## config.mk

```make
export PLATFORM = asap7
export DESIGN_NAME = icache_refill
export DESIGN_NICKNAME = d
export VERILOG_FILES = /design/src/rtl/icache_refill_pkg.sv /design/src/rtl/icache_refill.sv
export SDC_FILE = /design/constraint.sdc
export NUM_CORES = 1
export LEC_CHECK = 0
export BUFFER_PORTS_ARGS = -buffer_cell BUFx3_ASAP7_75t_R
export CORE_MARGIN = 2.5
export CORE_UTILIZATION = 47
export CORNER = BC
export DETAILED_ROUTE_END_ITERATION = 10
export GPL_TIMING_DRIVEN = 0
export PLACE_DENSITY = 0.78
export SLEW_MARGIN = 25
export SYNTH_ARGS = -nofsm -noshare
export SYNTH_HDL_FRONTEND = slang
export SYNTH_SLANG_ARGS = --single-unit
export TNS_END_PERCENT = 5
```

## constraint.sdc

```tcl
# times in ps, capacitances in fF
create_clock -name clk -period 220 [get_ports clk]
set_input_delay 44 -clock clk [delete_from_list [all_inputs] [get_ports clk]]
set_output_delay 44 -clock clk [all_outputs]
set_load 2 [all_outputs]
```

## src/rtl/icache_refill_pkg.sv

```systemverilog
// Shared definitions for the instruction-cache line refill engine:
// FSM state encoding and the memory word width.
package icache_refill_pkg;

  localparam int unsigned WORD_W = 32;

  typedef enum logic [1:0] {
    ST_IDLE = 2'd0,
    ST_REQ  = 2'd1,
    ST_DONE = 2'd2
  } state_t;

endpackage

```

## src/rtl/icache_refill.sv

```systemverilog
// Critical-word-first instruction-cache line refill: fetches one line from
// memory starting at the missing word, wrapping within the line.
module icache_refill
  import icache_refill_pkg::*;
#(
  parameter int unsigned LINE_WORDS = 4,
  parameter int unsigned ADDR_W     = 32
) (
  input  logic              clk,
  input  logic              rst,
  input  logic              miss_i,
  input  logic [ADDR_W-1:0] miss_addr_i,
  input  logic              flush_i,
  output logic              mem_req_o,
  output logic [ADDR_W-1:0] mem_addr_o,
  input  logic              mem_ack_i,
  input  logic [WORD_W-1:0] mem_data_i,
  output logic              fill_we_o,
  output logic [ADDR_W-1:0] fill_addr_o,
  output logic [WORD_W-1:0] fill_data_o,
  output logic              fill_done_o,
  output logic              busy_o
);

  localparam int unsigned IDX_W    = $clog2(LINE_WORDS);
  localparam int unsigned LINE_LSB = IDX_W + 2;

  typedef logic [IDX_W-1:0] idx_t;

  state_t            state;
  state_t            state_nxt;
  logic [ADDR_W-1:0] base;
  idx_t              offset;
  idx_t              count;
  logic [ADDR_W-1:0] req_addr;
  logic              start;
  logic              take;
  logic              last;
  logic              miss_byte_unused;

  function automatic idx_t wrap_inc(input idx_t v);
    return v + idx_t'(1);
  endfunction

  assign miss_byte_unused = ^miss_addr_i[1:0];

  assign start = (state == ST_IDLE) && miss_i && !flush_i;
  assign take  = (state == ST_REQ) && mem_ack_i && !flush_i;
  assign last  = (count == idx_t'(LINE_WORDS - 1));

  // Base has its line-offset bits cleared, so inserting the word index never carries.
  always_comb begin
    req_addr                 = base;
    req_addr[LINE_LSB-1:2]   = offset;
  end

  always_ff @(posedge clk or posedge rst) begin
    if (rst) state <= ST_IDLE;
    else     state <= state_nxt;
  end

  always_comb begin
    state_nxt = state;
    unique case (state)
      ST_IDLE: if (start) state_nxt = ST_REQ;
      ST_REQ: begin
        if (flush_i)          state_nxt = ST_IDLE;
        else if (take && last) state_nxt = ST_DONE;
      end
      ST_DONE: state_nxt = ST_IDLE;
      default: state_nxt = ST_IDLE;
    endcase
  end

  always_comb begin
    mem_req_o   = (state == ST_REQ);
    mem_addr_o  = (state == ST_REQ) ? req_addr : '0;
    busy_o      = (state != ST_IDLE);
    fill_done_o = (state == ST_DONE) && !flush_i;
  end

  always_ff @(posedge clk or posedge rst) begin
    if (rst) begin
      base   <= '0;
      offset <= '0;
      count  <= '0;
    end else if (start) begin
      base   <= {miss_addr_i[ADDR_W-1:LINE_LSB], {LINE_LSB{1'b0}}};
      offset <= miss_addr_i[LINE_LSB-1:2];
      count  <= '0;
    end else if (take) begin
      offset <= wrap_inc(offset);
      count  <= count + idx_t'(1);
    end
  end

  // A flush in the ack cycle cancels the write that would follow it.
  always_ff @(posedge clk or posedge rst) begin
    if (rst) begin
      fill_we_o   <= 1'b0;
      fill_addr_o <= '0;
      fill_data_o <= '0;
    end else begin
      fill_we_o <= take;
      if (take) begin
        fill_addr_o <= req_addr;
        fill_data_o <= mem_data_i;
      end
    end
  end

endmodule

```

==> reports/results.ini, run 1 <==
[logic_synthesis]
synth_seq_area_share_pct=56.6
synth.distinct_cells=27
avgSynthCellArea_um2=0.150
syn-cell-area_um2=65.0
ys_seq_elements=97
synthCells=432
synth.yosys.warnings=1

[floorplan]
initial_core_util_pct=48.9
dieWidth_um=16.8
chipHeight_um=16.8
pin_count=169
die-area_um2=281
rows=42
core-area_um2=133

[drt]
vias=4706
dr_wl_m3_um=696
topRoutingLayerUsed=M5
drt-m2-wl_um=534
ant_nets=0
dr_wl_m4_um=263
drc=0
drtIter0Drc=86
routed_wl_mm=1.65
wl_per_cell_um=2.05
avgViaCountPerCell=5.86
dr.pass1.iters=4

[timing]
fin_ws_ps=-2.84
fmax_mhz=4490
setup_violations=14
finalSetupTns_ps=-16.7
holdWs_ps=4.84
period_share_pct=101
period_needed_ps=223
rsz0062_at_grt=true
slew_violations=0
worstMarginPinSlew_ps=64.5
skew_ps=3.27
relSlewSlack_pct=79.8
hold_viol_final=0

[worst_setup_path]
crit_fanout=10
crit_path_end_kind=primary output
arrival_ps=179
crit_type=reg -> out
critPathLaunchType=flop
crit_required_ps=176

[placement]
port_buffers=162
place.gp.congestion=0.569
dp_hpwl_mm=1.33
place_inst=779

[grt]
grt_start_max_net_pins=49
first_global_vias=4507
grt_pass1_wl_mm=2.48
overflow=0
grt_util_all_layers_pct=7.07

[finish]
stdcell_count=803
utilization_pct=67.3
most-common-layout-cells=175 x BUFx3, 97 x DFFASRHQNx1, 97 x TIEHIx1
final_common_cell=BUFx3
drive_gt1_share_pct=48.4
n_antenna_cell=0
num-nets-final=783
syn2layout_area_growth_pct=37.7

[cts]
numCtsBuffers=9
clock-root-buffer=BUFx4
clkTransAtPathRegs_ps=23
htree_levels=3
cts.sinks=97
clk_latency_ps=49
clockBufferDepth=2
cts_tree=built

[power]
p_leak_nw=49.2
powerDensity_mw_per_mm2=25700
p_total_mw=2.30
ir_worst_vdd_mv=8.73

[flow_run]
max-cap-violations=0

[status]
violations=negative setup slack
status=finished with violations

[worst_hold_path]
hp-class=in -> reg

-- cell type report --
| cell class | count | area, µm² |
|---|---|---|
| clock inverters | 6 | 0.496 |
| clock buffers | 10 | 1.09 |
| inverters | 74 | 3.34 |
| well taps | 84 | 2.45 |
| multi-input cells | 231 | 21.9 |
| plain buffers | 28 | 3.24 |
| fillers | 697 | 43.4 |
| repair buffers | 172 | 15.7 |
| tie cells | 101 | 4.42 |
| flip-flops and latches | 97 | 36.8 |
-- final timing paths --
check,startpoint,to,slack [ps],cells past startpoint
worst max-delay path,state[1]$_DFFE_PP0P_,mem_addr_o[14],-3,6
worst min-delay path,miss_addr_i[11],base[11]$_DFFE_PP0P_,5,2
worst max register to register,state[1]$_DFFE_PP0P_,fill_addr_o[4]$_DFFE_PP0P_,10,8
worst min register to register,offset[1]$_DFFE_PP0P_,fill_addr_o[3]$_DFFE_PP0P_,45,2
max in group asynchronous,rst,base[18]$_DFFE_PP0P_,153,4
min in group asynchronous,rst,fill_data_o[28]$_DFFE_PP0P_,12,3
-- where the power goes --
part | internal (mW) | switching, mW | total (mW)
registers | 0.891 | 0.106 | 0.997
clock network | 0.135 | 0.229 | 0.365
logic | 0.519 | 0.419 | 0.937
total | 1.55 | 0.754 | 2.30
-- synthesized netlist by cell type --
| master | number | area share [%] |
|---|---|---|
| AND5x1 | 1 | 0.18 |
| AND3x1 | 5 | 0.67 |
| OR2x2 | 32 | 4.3 |
| AND2x2 | 1 | 0.13 |
| XNOR2x1 | 1 | 0.27 |
| OAI21x1 | 1 | 0.18 |
| OA21x2 | 90 | 14 |
| OR4x2 | 1 | 0.18 |
| NAND2x1 | 61 | 8.2 |
| INVx4 | 1 | 0.13 |
| DFFASRHQNx1 | 97 | 57 |
| INVx1 | 72 | 4.8 |
| INVx2 | 1 | 0.090 |
| OR4x1 | 1 | 0.16 |
| BUFx12f | 2 | 0.81 |
| TIEHIx1 | 1 | 0.067 |
| BUFx3 | 7 | 0.94 |
| TIELOx1 | 1 | 0.067 |
| XNOR2x2 | 1 | 0.25 |
| AO21x1 | 2 | 0.27 |
| OR3x1 | 3 | 0.40 |
| AND2x4 | 1 | 0.22 |
| OA211x2 | 1 | 0.18 |
| NOR2x1 | 28 | 3.8 |
| BUFx2 | 13 | 1.5 |
| BUFx6f | 6 | 1.3 |
| AND4x1 | 1 | 0.16 |
-- kinds of logic (layout without fill, tap and decap cells) --
| kind of cell | after synthesis | after routing | synth area share [%] |
|---|---|---|---|
| flops | 97 | 97 | 56.6 |
| simple gates | 135 | 135 | 18.4 |
| other cells | 2 | 101 | 0.135 |
| xor+xnor | 2 | 2 | 0.516 |
| buf+inv | 102 | 290 | 9.62 |
| compound gates | 94 | 94 | 14.8 |
-- worst max-delay path, cell delays in order (launching register included) --
cell	delay [ps]
DFFASRHQNx1	45
BUFx6f	16
NAND2x2	9
BUFx6f	15
BUFx12f	15
NOR2x1	8
BUFx3	16
-- per-stage QoR --
stage                     instance area [µm²]  setup slack [ps]
final                                    89.5             -2.84
after global routing                     89.5             -8.28
after CTS                                89.3             -1.43
after detailed placement                 86.6             -6.69
after global placement                   86.0             -6.48
after floorplan                          69.3              19.1
-- routing by layer --
layer	GRT usage, %	vias to the layer above
M1	-	1769
M2	13.4	2500
M3	12.3	329
M4	5.53	108
M5	4.17	0
M6	0	0
M7	0	-
-- what timing repair did --
item	4_1_cts	5_1_grt
pin swaps	1	1
endpoints found under the setup margin	29	31
hold buffers	1	0
gates resized for setup	11	2
setup buffers	6	1
endpoints found under the hold margin	13	0
-- state kept, by name (all words and copies together), names as in the netlist --
| signal | count |
|---|---|
| fill_data_o | 32 |
| fill_addr_o | 30 |
| base | 28 |
| count | 2 |
| offset | 2 |
| state | 2 |
| fill_we_o | 1 |
(Power assumes the default switching activity.)
==> run 2, diff against run 1 <==
--- a/config.mk
+++ b/config.mk
@@ -5,6 +5,7 @@
 export SDC_FILE = /design/constraint.sdc
 export NUM_CORES = 1
 export LEC_CHECK = 0
+export ABC_AREA = 1
 export BUFFER_PORTS_ARGS = -buffer_cell BUFx3_ASAP7_75t_R
 export CORE_MARGIN = 2.5
 export CORE_UTILIZATION = 47
==> run 2 against run 1 <==
Net effect:
- the flow now finishes without violations
- critical path depth decreased by 1
- clock skew fell by 0.49 ps
- final area is 1.8% higher
- core utilization fell by 1.3 points
- combinational power increased by 0.7%
- count of clock-buffer cells in the layout rose by 5
- clock power grew 14%
- area after synthesis rose by 3.1%
- power rose by 3.4%
- first-iteration DRC count fell by 9.3%
- wire length decreased by 2.2%
- critical path type unchanged
- critical endpoint is now mem_addr_o[24]
- largest power group unchanged
==> reports/results.ini, run 2 <==
[worst_setup_path]
crit_required_ps=176  ; about the same
crit_path_end_kind=primary output  ; unchanged
crit_fanout=10  ; unchanged
crit_type=reg -> out  ; unchanged
reg2regPathDepth=7  ; was 8
critPathLaunchType=flop  ; unchanged
arrival_ps=172  ; was 179 ps

[floorplan]
die-area_um2=287  ; was 281 µm²
dieWidth_um=16.9  ; was 16.8 µm
chipHeight_um=16.9  ; was 16.8 µm
core-area_um2=138  ; was 133 µm²
initial_core_util_pct=48.6  ; was 48.9%
rows=43  ; was 42
pin_count=169  ; unchanged

[drt]
dr.pass1.iters=4  ; unchanged
ant_nets=0  ; unchanged
drtIter0Drc=78  ; was 86
drc=0  ; unchanged
wl_per_cell_um=1.99  ; was 2.05 µm
vias=4689  ; was 4706
routed_wl_mm=1.61  ; was 1.65 mm
avgViaCountPerCell=5.79  ; was 5.86

[finish]
final_common_cell=BUFx3  ; unchanged
num-nets-final=788  ; was 783
syn2layout_area_growth_pct=36.0  ; was 37.7%
most-common-layout-cells=174 x BUFx3, 97 x DFFASRHQNx1, 97 x TIEHIx1  ; was 175 x BUFx3, 97 x DFFASRHQNx1, 97 x TIEHIx1
stdcell_area_um2=91.1  ; was 89.5 µm²
n_antenna_cell=0  ; unchanged
largest_register_ffs=32  ; unchanged
reg.largest.list=fill_data_o (32), fill_addr_o (30), base (28)  ; unchanged
top_register=fill_data_o  ; unchanged
drive_gt1_share_pct=34.4  ; was 48.4%

[logic_synthesis]
syn-cell-area_um2=67.0  ; was 65.0 µm²
yosys.cell_count.top_type=DFFASRHQNx1  ; unchanged
synthTopCellsByArea=DFFASRHQNx1 55%, NAND2x1 12%, OAI21x1 12%  ; was DFFASRHQNx1 57%, OA21x2 14%, NAND2x1 8.2%
avgSynthCellArea_um2=0.152  ; was 0.150 µm²
ys_seq_elements=97  ; unchanged
synth_ff_type=DFFASRHQNx1  ; unchanged
yosysTopAreaCellShare_pct=54.9  ; was 56.6%
synth_common_cells=97 x DFFASRHQNx1, 94 x NAND2x1, 73 x INVx1, 68 x OAI21x1, 35 x NOR2x1  ; was 97 x DFFASRHQNx1, 90 x OA21x2, 72 x INVx1, 61 x NAND2x1, 32 x OR2x2
async_flop_share_pct=100  ; unchanged
synthCells=441  ; was 432
synth_seq_area_share_pct=54.9  ; was 56.6%
synth_top_area_cell=DFFASRHQNx1  ; unchanged
synth.yosys.warnings=1  ; unchanged
synth.distinct_cells=24  ; was 27

[timing]
period_needed_ps=216  ; was 223 ps
slew_violations=0  ; unchanged
hold_viol_final=0  ; unchanged
rsz0062_at_grt=true  ; unchanged
fmax_mhz=4620  ; was 4490 MHz
skew_ps=2.77  ; was 3.27 ps
relSlewSlack_pct=74.4  ; was 79.8%
setup_violations=0  ; was 14
worstMarginPinSlew_ps=81.8  ; was 64.5 ps
period_share_pct=98.3  ; was 101%

[grt]
overflow=0  ; unchanged
grt_start_max_net_pins=48  ; was 49
grt_pass1_wl_mm=2.48  ; about the same
first_global_vias=4591  ; was 4507
grt_util_all_layers_pct=6.90  ; was 7.07%

[placement]
dp_hpwl_mm=1.30  ; was 1.33 mm
place.gp.congestion=0.553  ; was 0.569
port_buffers=162  ; unchanged
dpl_cell_area_um2=88.7  ; was 86.6 µm²

[cts]
cts.sinks=97  ; unchanged
clk_latency_ps=49  ; about the same
numCtsBuffers=9  ; unchanged
clock-root-buffer=BUFx4  ; unchanged
clockBufferDepth=2  ; unchanged
htree_levels=3  ; unchanged
clkTransAtPathRegs_ps=20  ; was 23 ps
cts_tree=built  ; unchanged

[power]
ir_worst_vdd_mv=8.86  ; was 8.73 mV
p_total_mw=2.38  ; was 2.30 mW
powerDensity_mw_per_mm2=26100  ; was 25700 mW/mm²
p_leak_nw=44.5  ; was 49.2 nW

[status]
status=complete, no violations  ; was finished with violations

[worst_hold_path]
hp-class=in -> async  ; was in -> reg

[flow_run]
max-cap-violations=0  ; unchanged

run 2: cell types whose count changed in the layout (fill, tap and decap cells not counted), moves of 4 or more:
cell     change
NOR2x1       +7
NAND2x1     +34
OAI21x1     +67
BUFx12f      -4
OR2x2       -32
OA21x2      -62
run 2: per-stage QoR:
step	setup TNS, ps	hold WS (ps)	utilization [%]	worst slack [ps]	std cells
6_report	0	3.93	66.1	3.66	810
2_1_floorplan	0	36.9	-	47.9	540
5_1_grt	-70.4	1.09	66.1	-4.41	810
3_3_place_gp	0	37.9	63.8	27.6	788
4_1_cts	-24.6	2.93	65.9	-1.94	809
3_5_place_dp	0	38.1	64.3	26.5	790
run 2: cells by family after synthesis:
kind of cell,after synthesis,synth area share (%)
AO/OA/AOI/OAI,97,16.3
XOR/XNOR,2,0.479
buffers and inverters,102,8.71
flip-flops,97,54.9
other,2,0.131
AND/OR/NAND/NOR,141,19.5
run 2: power by group:
| part | internal, mW | switching [mW] |
|---|---|---|
| Sequential | 0.870 | 0.148 |
| Combinational | 0.470 | 0.474 |
| Clock | 0.203 | 0.213 |
| Total | 1.54 | 0.835 |
run 2: routing by layer:
layer / wire [µm] / up-vias / track usage, % / part of all wire [%]
M4: 258 / 101 / 5.12 / 16
M6: 0 / 0 / 0 / 0
M1: - / 1782 / - / -
M3: 684 / 321 / 12.2 / 42
M5: 138 / 2 / 3.70 / 8.6
M2: 530 / 2483 / 13.3 / 33
M7: 0 / - / 0 / 0
run 2: final timing paths:
path | slack [ps] | from | to
max | 4 | state[0]$_DFFE_PP0P_ | mem_addr_o[24]
min | 4 | rst | base[14]$_DFFE_PP0P_
max reg2reg | 36 | state[0]$_DFFE_PP0P_ | fill_data_o[25]$_DFFE_PP0P_
min reg2reg | 38 | fill_data_o[11]$_DFFE_PP0P_ | fill_data_o[11]$_DFFE_PP0P_
max in group asynchronous | 141 | rst | base[31]$_DFFE_PP0P_
min in group clk | 4 | mem_data_i[21] | fill_data_o[21]$_DFFE_PP0P_
run 2: area by class of cell:
type | instances | area (µm²)
clock buffer | 15 | 1.82
fill | 741 | 46.8
inverter | 76 | 3.41
clock inverter | 1 | 0.0729
timing repair buffer | 168 | 15.1
buffer | 26 | 2.67
sequential | 97 | 36.8
multi-input combinational | 240 | 24.3
tap | 86 | 2.51
tie | 101 | 4.42
run 2: repair_timing:
action | 4_1_cts | 5_1_grt
hold endpoints to repair | 7 | 0
setup buffers | 2 | 1
hold buffers | 1 | 0
gates resized for setup | 4 | 5
pin swaps | 0 | 1
endpoints found under the setup margin | 30 | 30
run 2: worst max-delay path, cell delays in order, from the launching register on:
cell and delay [ps]:
DFFASRHQNx1 48, INVx2 10, NAND2x2 16, BUFx6f 20, NOR2x1 9, BUFx3 16
==> run 3, diff against run 2 <==
--- a/config.mk
+++ b/config.mk
@@ -8,11 +8,11 @@
 export ABC_AREA = 1
 export BUFFER_PORTS_ARGS = -buffer_cell BUFx3_ASAP7_75t_R
 export CORE_MARGIN = 2.5
-export CORE_UTILIZATION = 47
+export CORE_UTILIZATION = 52
 export CORNER = BC
 export DETAILED_ROUTE_END_ITERATION = 10
 export GPL_TIMING_DRIVEN = 0
-export PLACE_DENSITY = 0.78
+export PLACE_DENSITY = 0.82
 export SLEW_MARGIN = 25
 export SYNTH_ARGS = -nofsm -noshare
 export SYNTH_HDL_FRONTEND = slang
==> constraint.sdc (replaced) <==
# times in ps, capacitances in fF
create_clock -name clk -period 235 [get_ports clk]
set_input_delay 47 -clock clk [delete_from_list [all_inputs] [get_ports clk]]
set_output_delay 47 -clock clk [all_outputs]
set_load 2 [all_outputs]
==> run 3 against run 2 <==
Net effect:
- die area is 6.8% lower
- count of clock-buffer cells in the layout increased by 1
- global-route usage up 0.37 points
- clock skew up 0.12 ps
- flip-flop and latch count unchanged
- worst hold slack better by 0.82 ps
- register-to-register slack better by 16 ps
- final area decreased by 0.26%
- combinational power fell by 6.7%
- wire length fell by 0.25%
- core utilization rose by 6.7 points
- critical path type unchanged
- critical endpoint unchanged
- largest power group unchanged
==> reports/results.ini, run 3 (synthesized netlist as in run 2, its figures left out) <==
[status]
status=complete, no violations  ; unchanged

[finish]
multi_input_area_um2=24.3  ; unchanged
utilization_pct=72.8  ; was 66.1%
seqCellArea_um2=36.8  ; unchanged
drive_gt1_share_pct=34.2  ; was 34.4%
reg.largest.list=fill_data_o (32), fill_addr_o (30), base (28)  ; unchanged
n_antenna_cell=0  ; unchanged
largest_register_ffs=32  ; unchanged
final_common_cell=BUFx3  ; unchanged
top_register=fill_data_o  ; unchanged
num-nets-final=786  ; was 788
stdcell_area_um2=90.9  ; was 91.1 µm²
syn2layout_area_growth_pct=35.7  ; was 36.0%
most-common-layout-cells=176 x BUFx3, 97 x DFFASRHQNx1, 97 x TIEHIx1  ; was 174 x BUFx3, 97 x DFFASRHQNx1, 97 x TIEHIx1
fillers=680  ; was 741

[timing]
setup_violations=0  ; unchanged
period_share_pct=95.6
hold_viol_final=0  ; unchanged
worstMarginPinSlew_ps=68.0  ; was 81.8 ps
slew_violations=0  ; unchanged
skew_ps=2.90  ; was 2.77 ps
holdWs_ps=4.76  ; was 3.93 ps
fmax_mhz=4450
rsz0062_at_grt=false  ; was true
finalSetupTns_ps=0  ; unchanged
period_needed_ps=225
relSlewSlack_pct=78.8  ; was 74.4%

[flow_run]
max-cap-violations=0  ; unchanged

[floorplan]
chipHeight_um=16.4  ; was 16.9 µm
rows=41  ; was 43
die-area_um2=267  ; was 287 µm²
dieWidth_um=16.4  ; was 16.9 µm
core-area_um2=125  ; was 138 µm²
initial_core_util_pct=53.6  ; was 48.6%
pin_count=169  ; unchanged

[cts]
clockBufferDepth=2  ; unchanged
cts.sinks=97  ; unchanged
clkTransAtPathRegs_ps=21  ; was 20 ps
cts_tree=built  ; unchanged
clock-root-buffer=BUFx4  ; unchanged
clk_latency_ps=48  ; was 49 ps
numCtsBuffers=9  ; unchanged
htree_levels=3  ; unchanged

[worst_setup_path]
reg2regPathDepth=7  ; unchanged
max_stage_delay_ps=48  ; about the same
critPathLaunchType=flop  ; unchanged
rrSetupSlack_ps=52  ; was 36 ps
crit_chain=INVx2 > NAND2x2 > BUFx3 > NOR2x1 > BUFx3  ; was INVx2 > NAND2x2 > BUFx6f > NOR2x1 > BUFx3
crit_path_end_kind=primary output  ; unchanged
crit_required_ps=188  ; was 176 ps
crit_fanout=10  ; unchanged
worst_path_max_delay_cell=DFFASRHQNx1  ; unchanged
cp_common_cell=BUFx3
rr_endpoint=fill_addr_o[16]$_DFFE_PP0P_  ; was fill_data_o[25]$_DFFE_PP0P_
crit_type=reg -> out  ; unchanged
arrival_ps=178  ; was 172 ps
r2r_start=state[1]$_DFFE_PP0P_  ; was state[0]$_DFFE_PP0P_

[grt]
grt_use_m4_pct=5.07  ; was 5.12%
grt_start_max_net_pins=46  ; was 48
grt_busiest_layer=M3  ; was M2
grtUsagem3_pct=13.5  ; was 12.2%
grt_pass1_wl_mm=2.44  ; was 2.48 mm
grt_util_all_layers_pct=7.27  ; was 6.90%
first_global_vias=4539  ; was 4591
overflow=0  ; unchanged
grtUsagem2_pct=13.1  ; was 13.3%

[placement]
place.gp.congestion=0.553  ; about the same
dpl_cell_area_um2=88.6  ; was 88.7 µm²
port_buffers=162  ; unchanged
dp_hpwl_mm=1.33  ; was 1.30 mm

[power]
p_total_mw=2.26  ; was 2.38 mW
p_leak_nw=44.3  ; was 44.5 nW
powerDensity_mw_per_mm2=24800  ; was 26100 mW/mm²
ir_worst_vdd_mv=16.0  ; was 8.86 mV

[drt]
wl_per_cell_um=2.00  ; was 1.99 µm
dr.pass1.iters=4  ; unchanged
avgViaCountPerCell=5.84  ; was 5.79
vias=4699  ; was 4689
drc=0  ; unchanged
drtIter0Drc=134  ; was 78
routed_wl_mm=1.61  ; about the same
ant_nets=0  ; unchanged

[worst_hold_path]
hp-class=in -> async  ; unchanged

## run 3: cell count changes in the layout (fill, tap and decap cells not counted)
cell,delta
BUFx8,-1
BUFx3,+2
INVx3,-1
BUFx12,+2
BUFx6f,-3
BUFx2,-1
## run 3: repair_timing
action | CTS | global route
endpoints found under the setup margin | 30 | 30
resized for setup | 0 | 3
hold buffers | 0 | 0
setup buffers | 2 | 0
cloned | 0 | 0
## run 3: stage by stage
step	cells	setup WS (ps)
6_report	804	10.3
5_1_grt	804	3.34
4_1_cts	804	3.33
3_5_place_dp	786	38.3
3_3_place_gp	784	-44.3
2_1_floorplan	540	10.3
## run 3: worst max path at each step
stage | slack (ps) | from | to
CTS | 3 | state[0]$_DFFE_PP0P_ | mem_addr_o[24]
global route | 3 | state[0]$_DFFE_PP0P_ | mem_addr_o[2]
global placement | -44 | rst | base[27]$_DFFE_PP0P_
detailed placement | 38 | state[0]$_DFFE_PP0P_ | mem_addr_o[8]
floorplan | 10 | rst | base[10]$_DFFE_PP0P_
finish | 10 | state[0]$_DFFE_PP0P_ | mem_addr_o[24]
## run 3: layout make-up
| class | count | share of cell area, % |
|---|---|---|
| flip-flops and latches | 97 | 40.5 |
| multi-input cells | 240 | 26.7 |
| repair buffers | 166 | 16.5 |
| tie cells | 101 | 4.86 |
| inverters | 76 | 3.75 |
| plain buffers | 26 | 2.74 |
| well taps | 82 | 2.63 |
| clock buffers | 16 | 2.33 |
## run 3: worst max-delay path, delay by kind of cell (launching register included)
kind,cells,cell delay [ps]
buffers and inverters,3,53
DFF,1,48
and+or+nand+nor,2,24
## run 3: report_power, final
part / total, mW / internal (mW) / switching [mW]
registers: 0.954 / 0.814 / 0.140
clock network: 0.423 / 0.226 / 0.197
logic: 0.881 / 0.436 / 0.445
total: 2.26 / 1.48 / 0.781
## run 3: metal layers
layer	part of all wire [%]	wire, µm
M7	0	0
M6	0	0
M5	10	161
M4	15	235
M3	45	719
M2	31	491
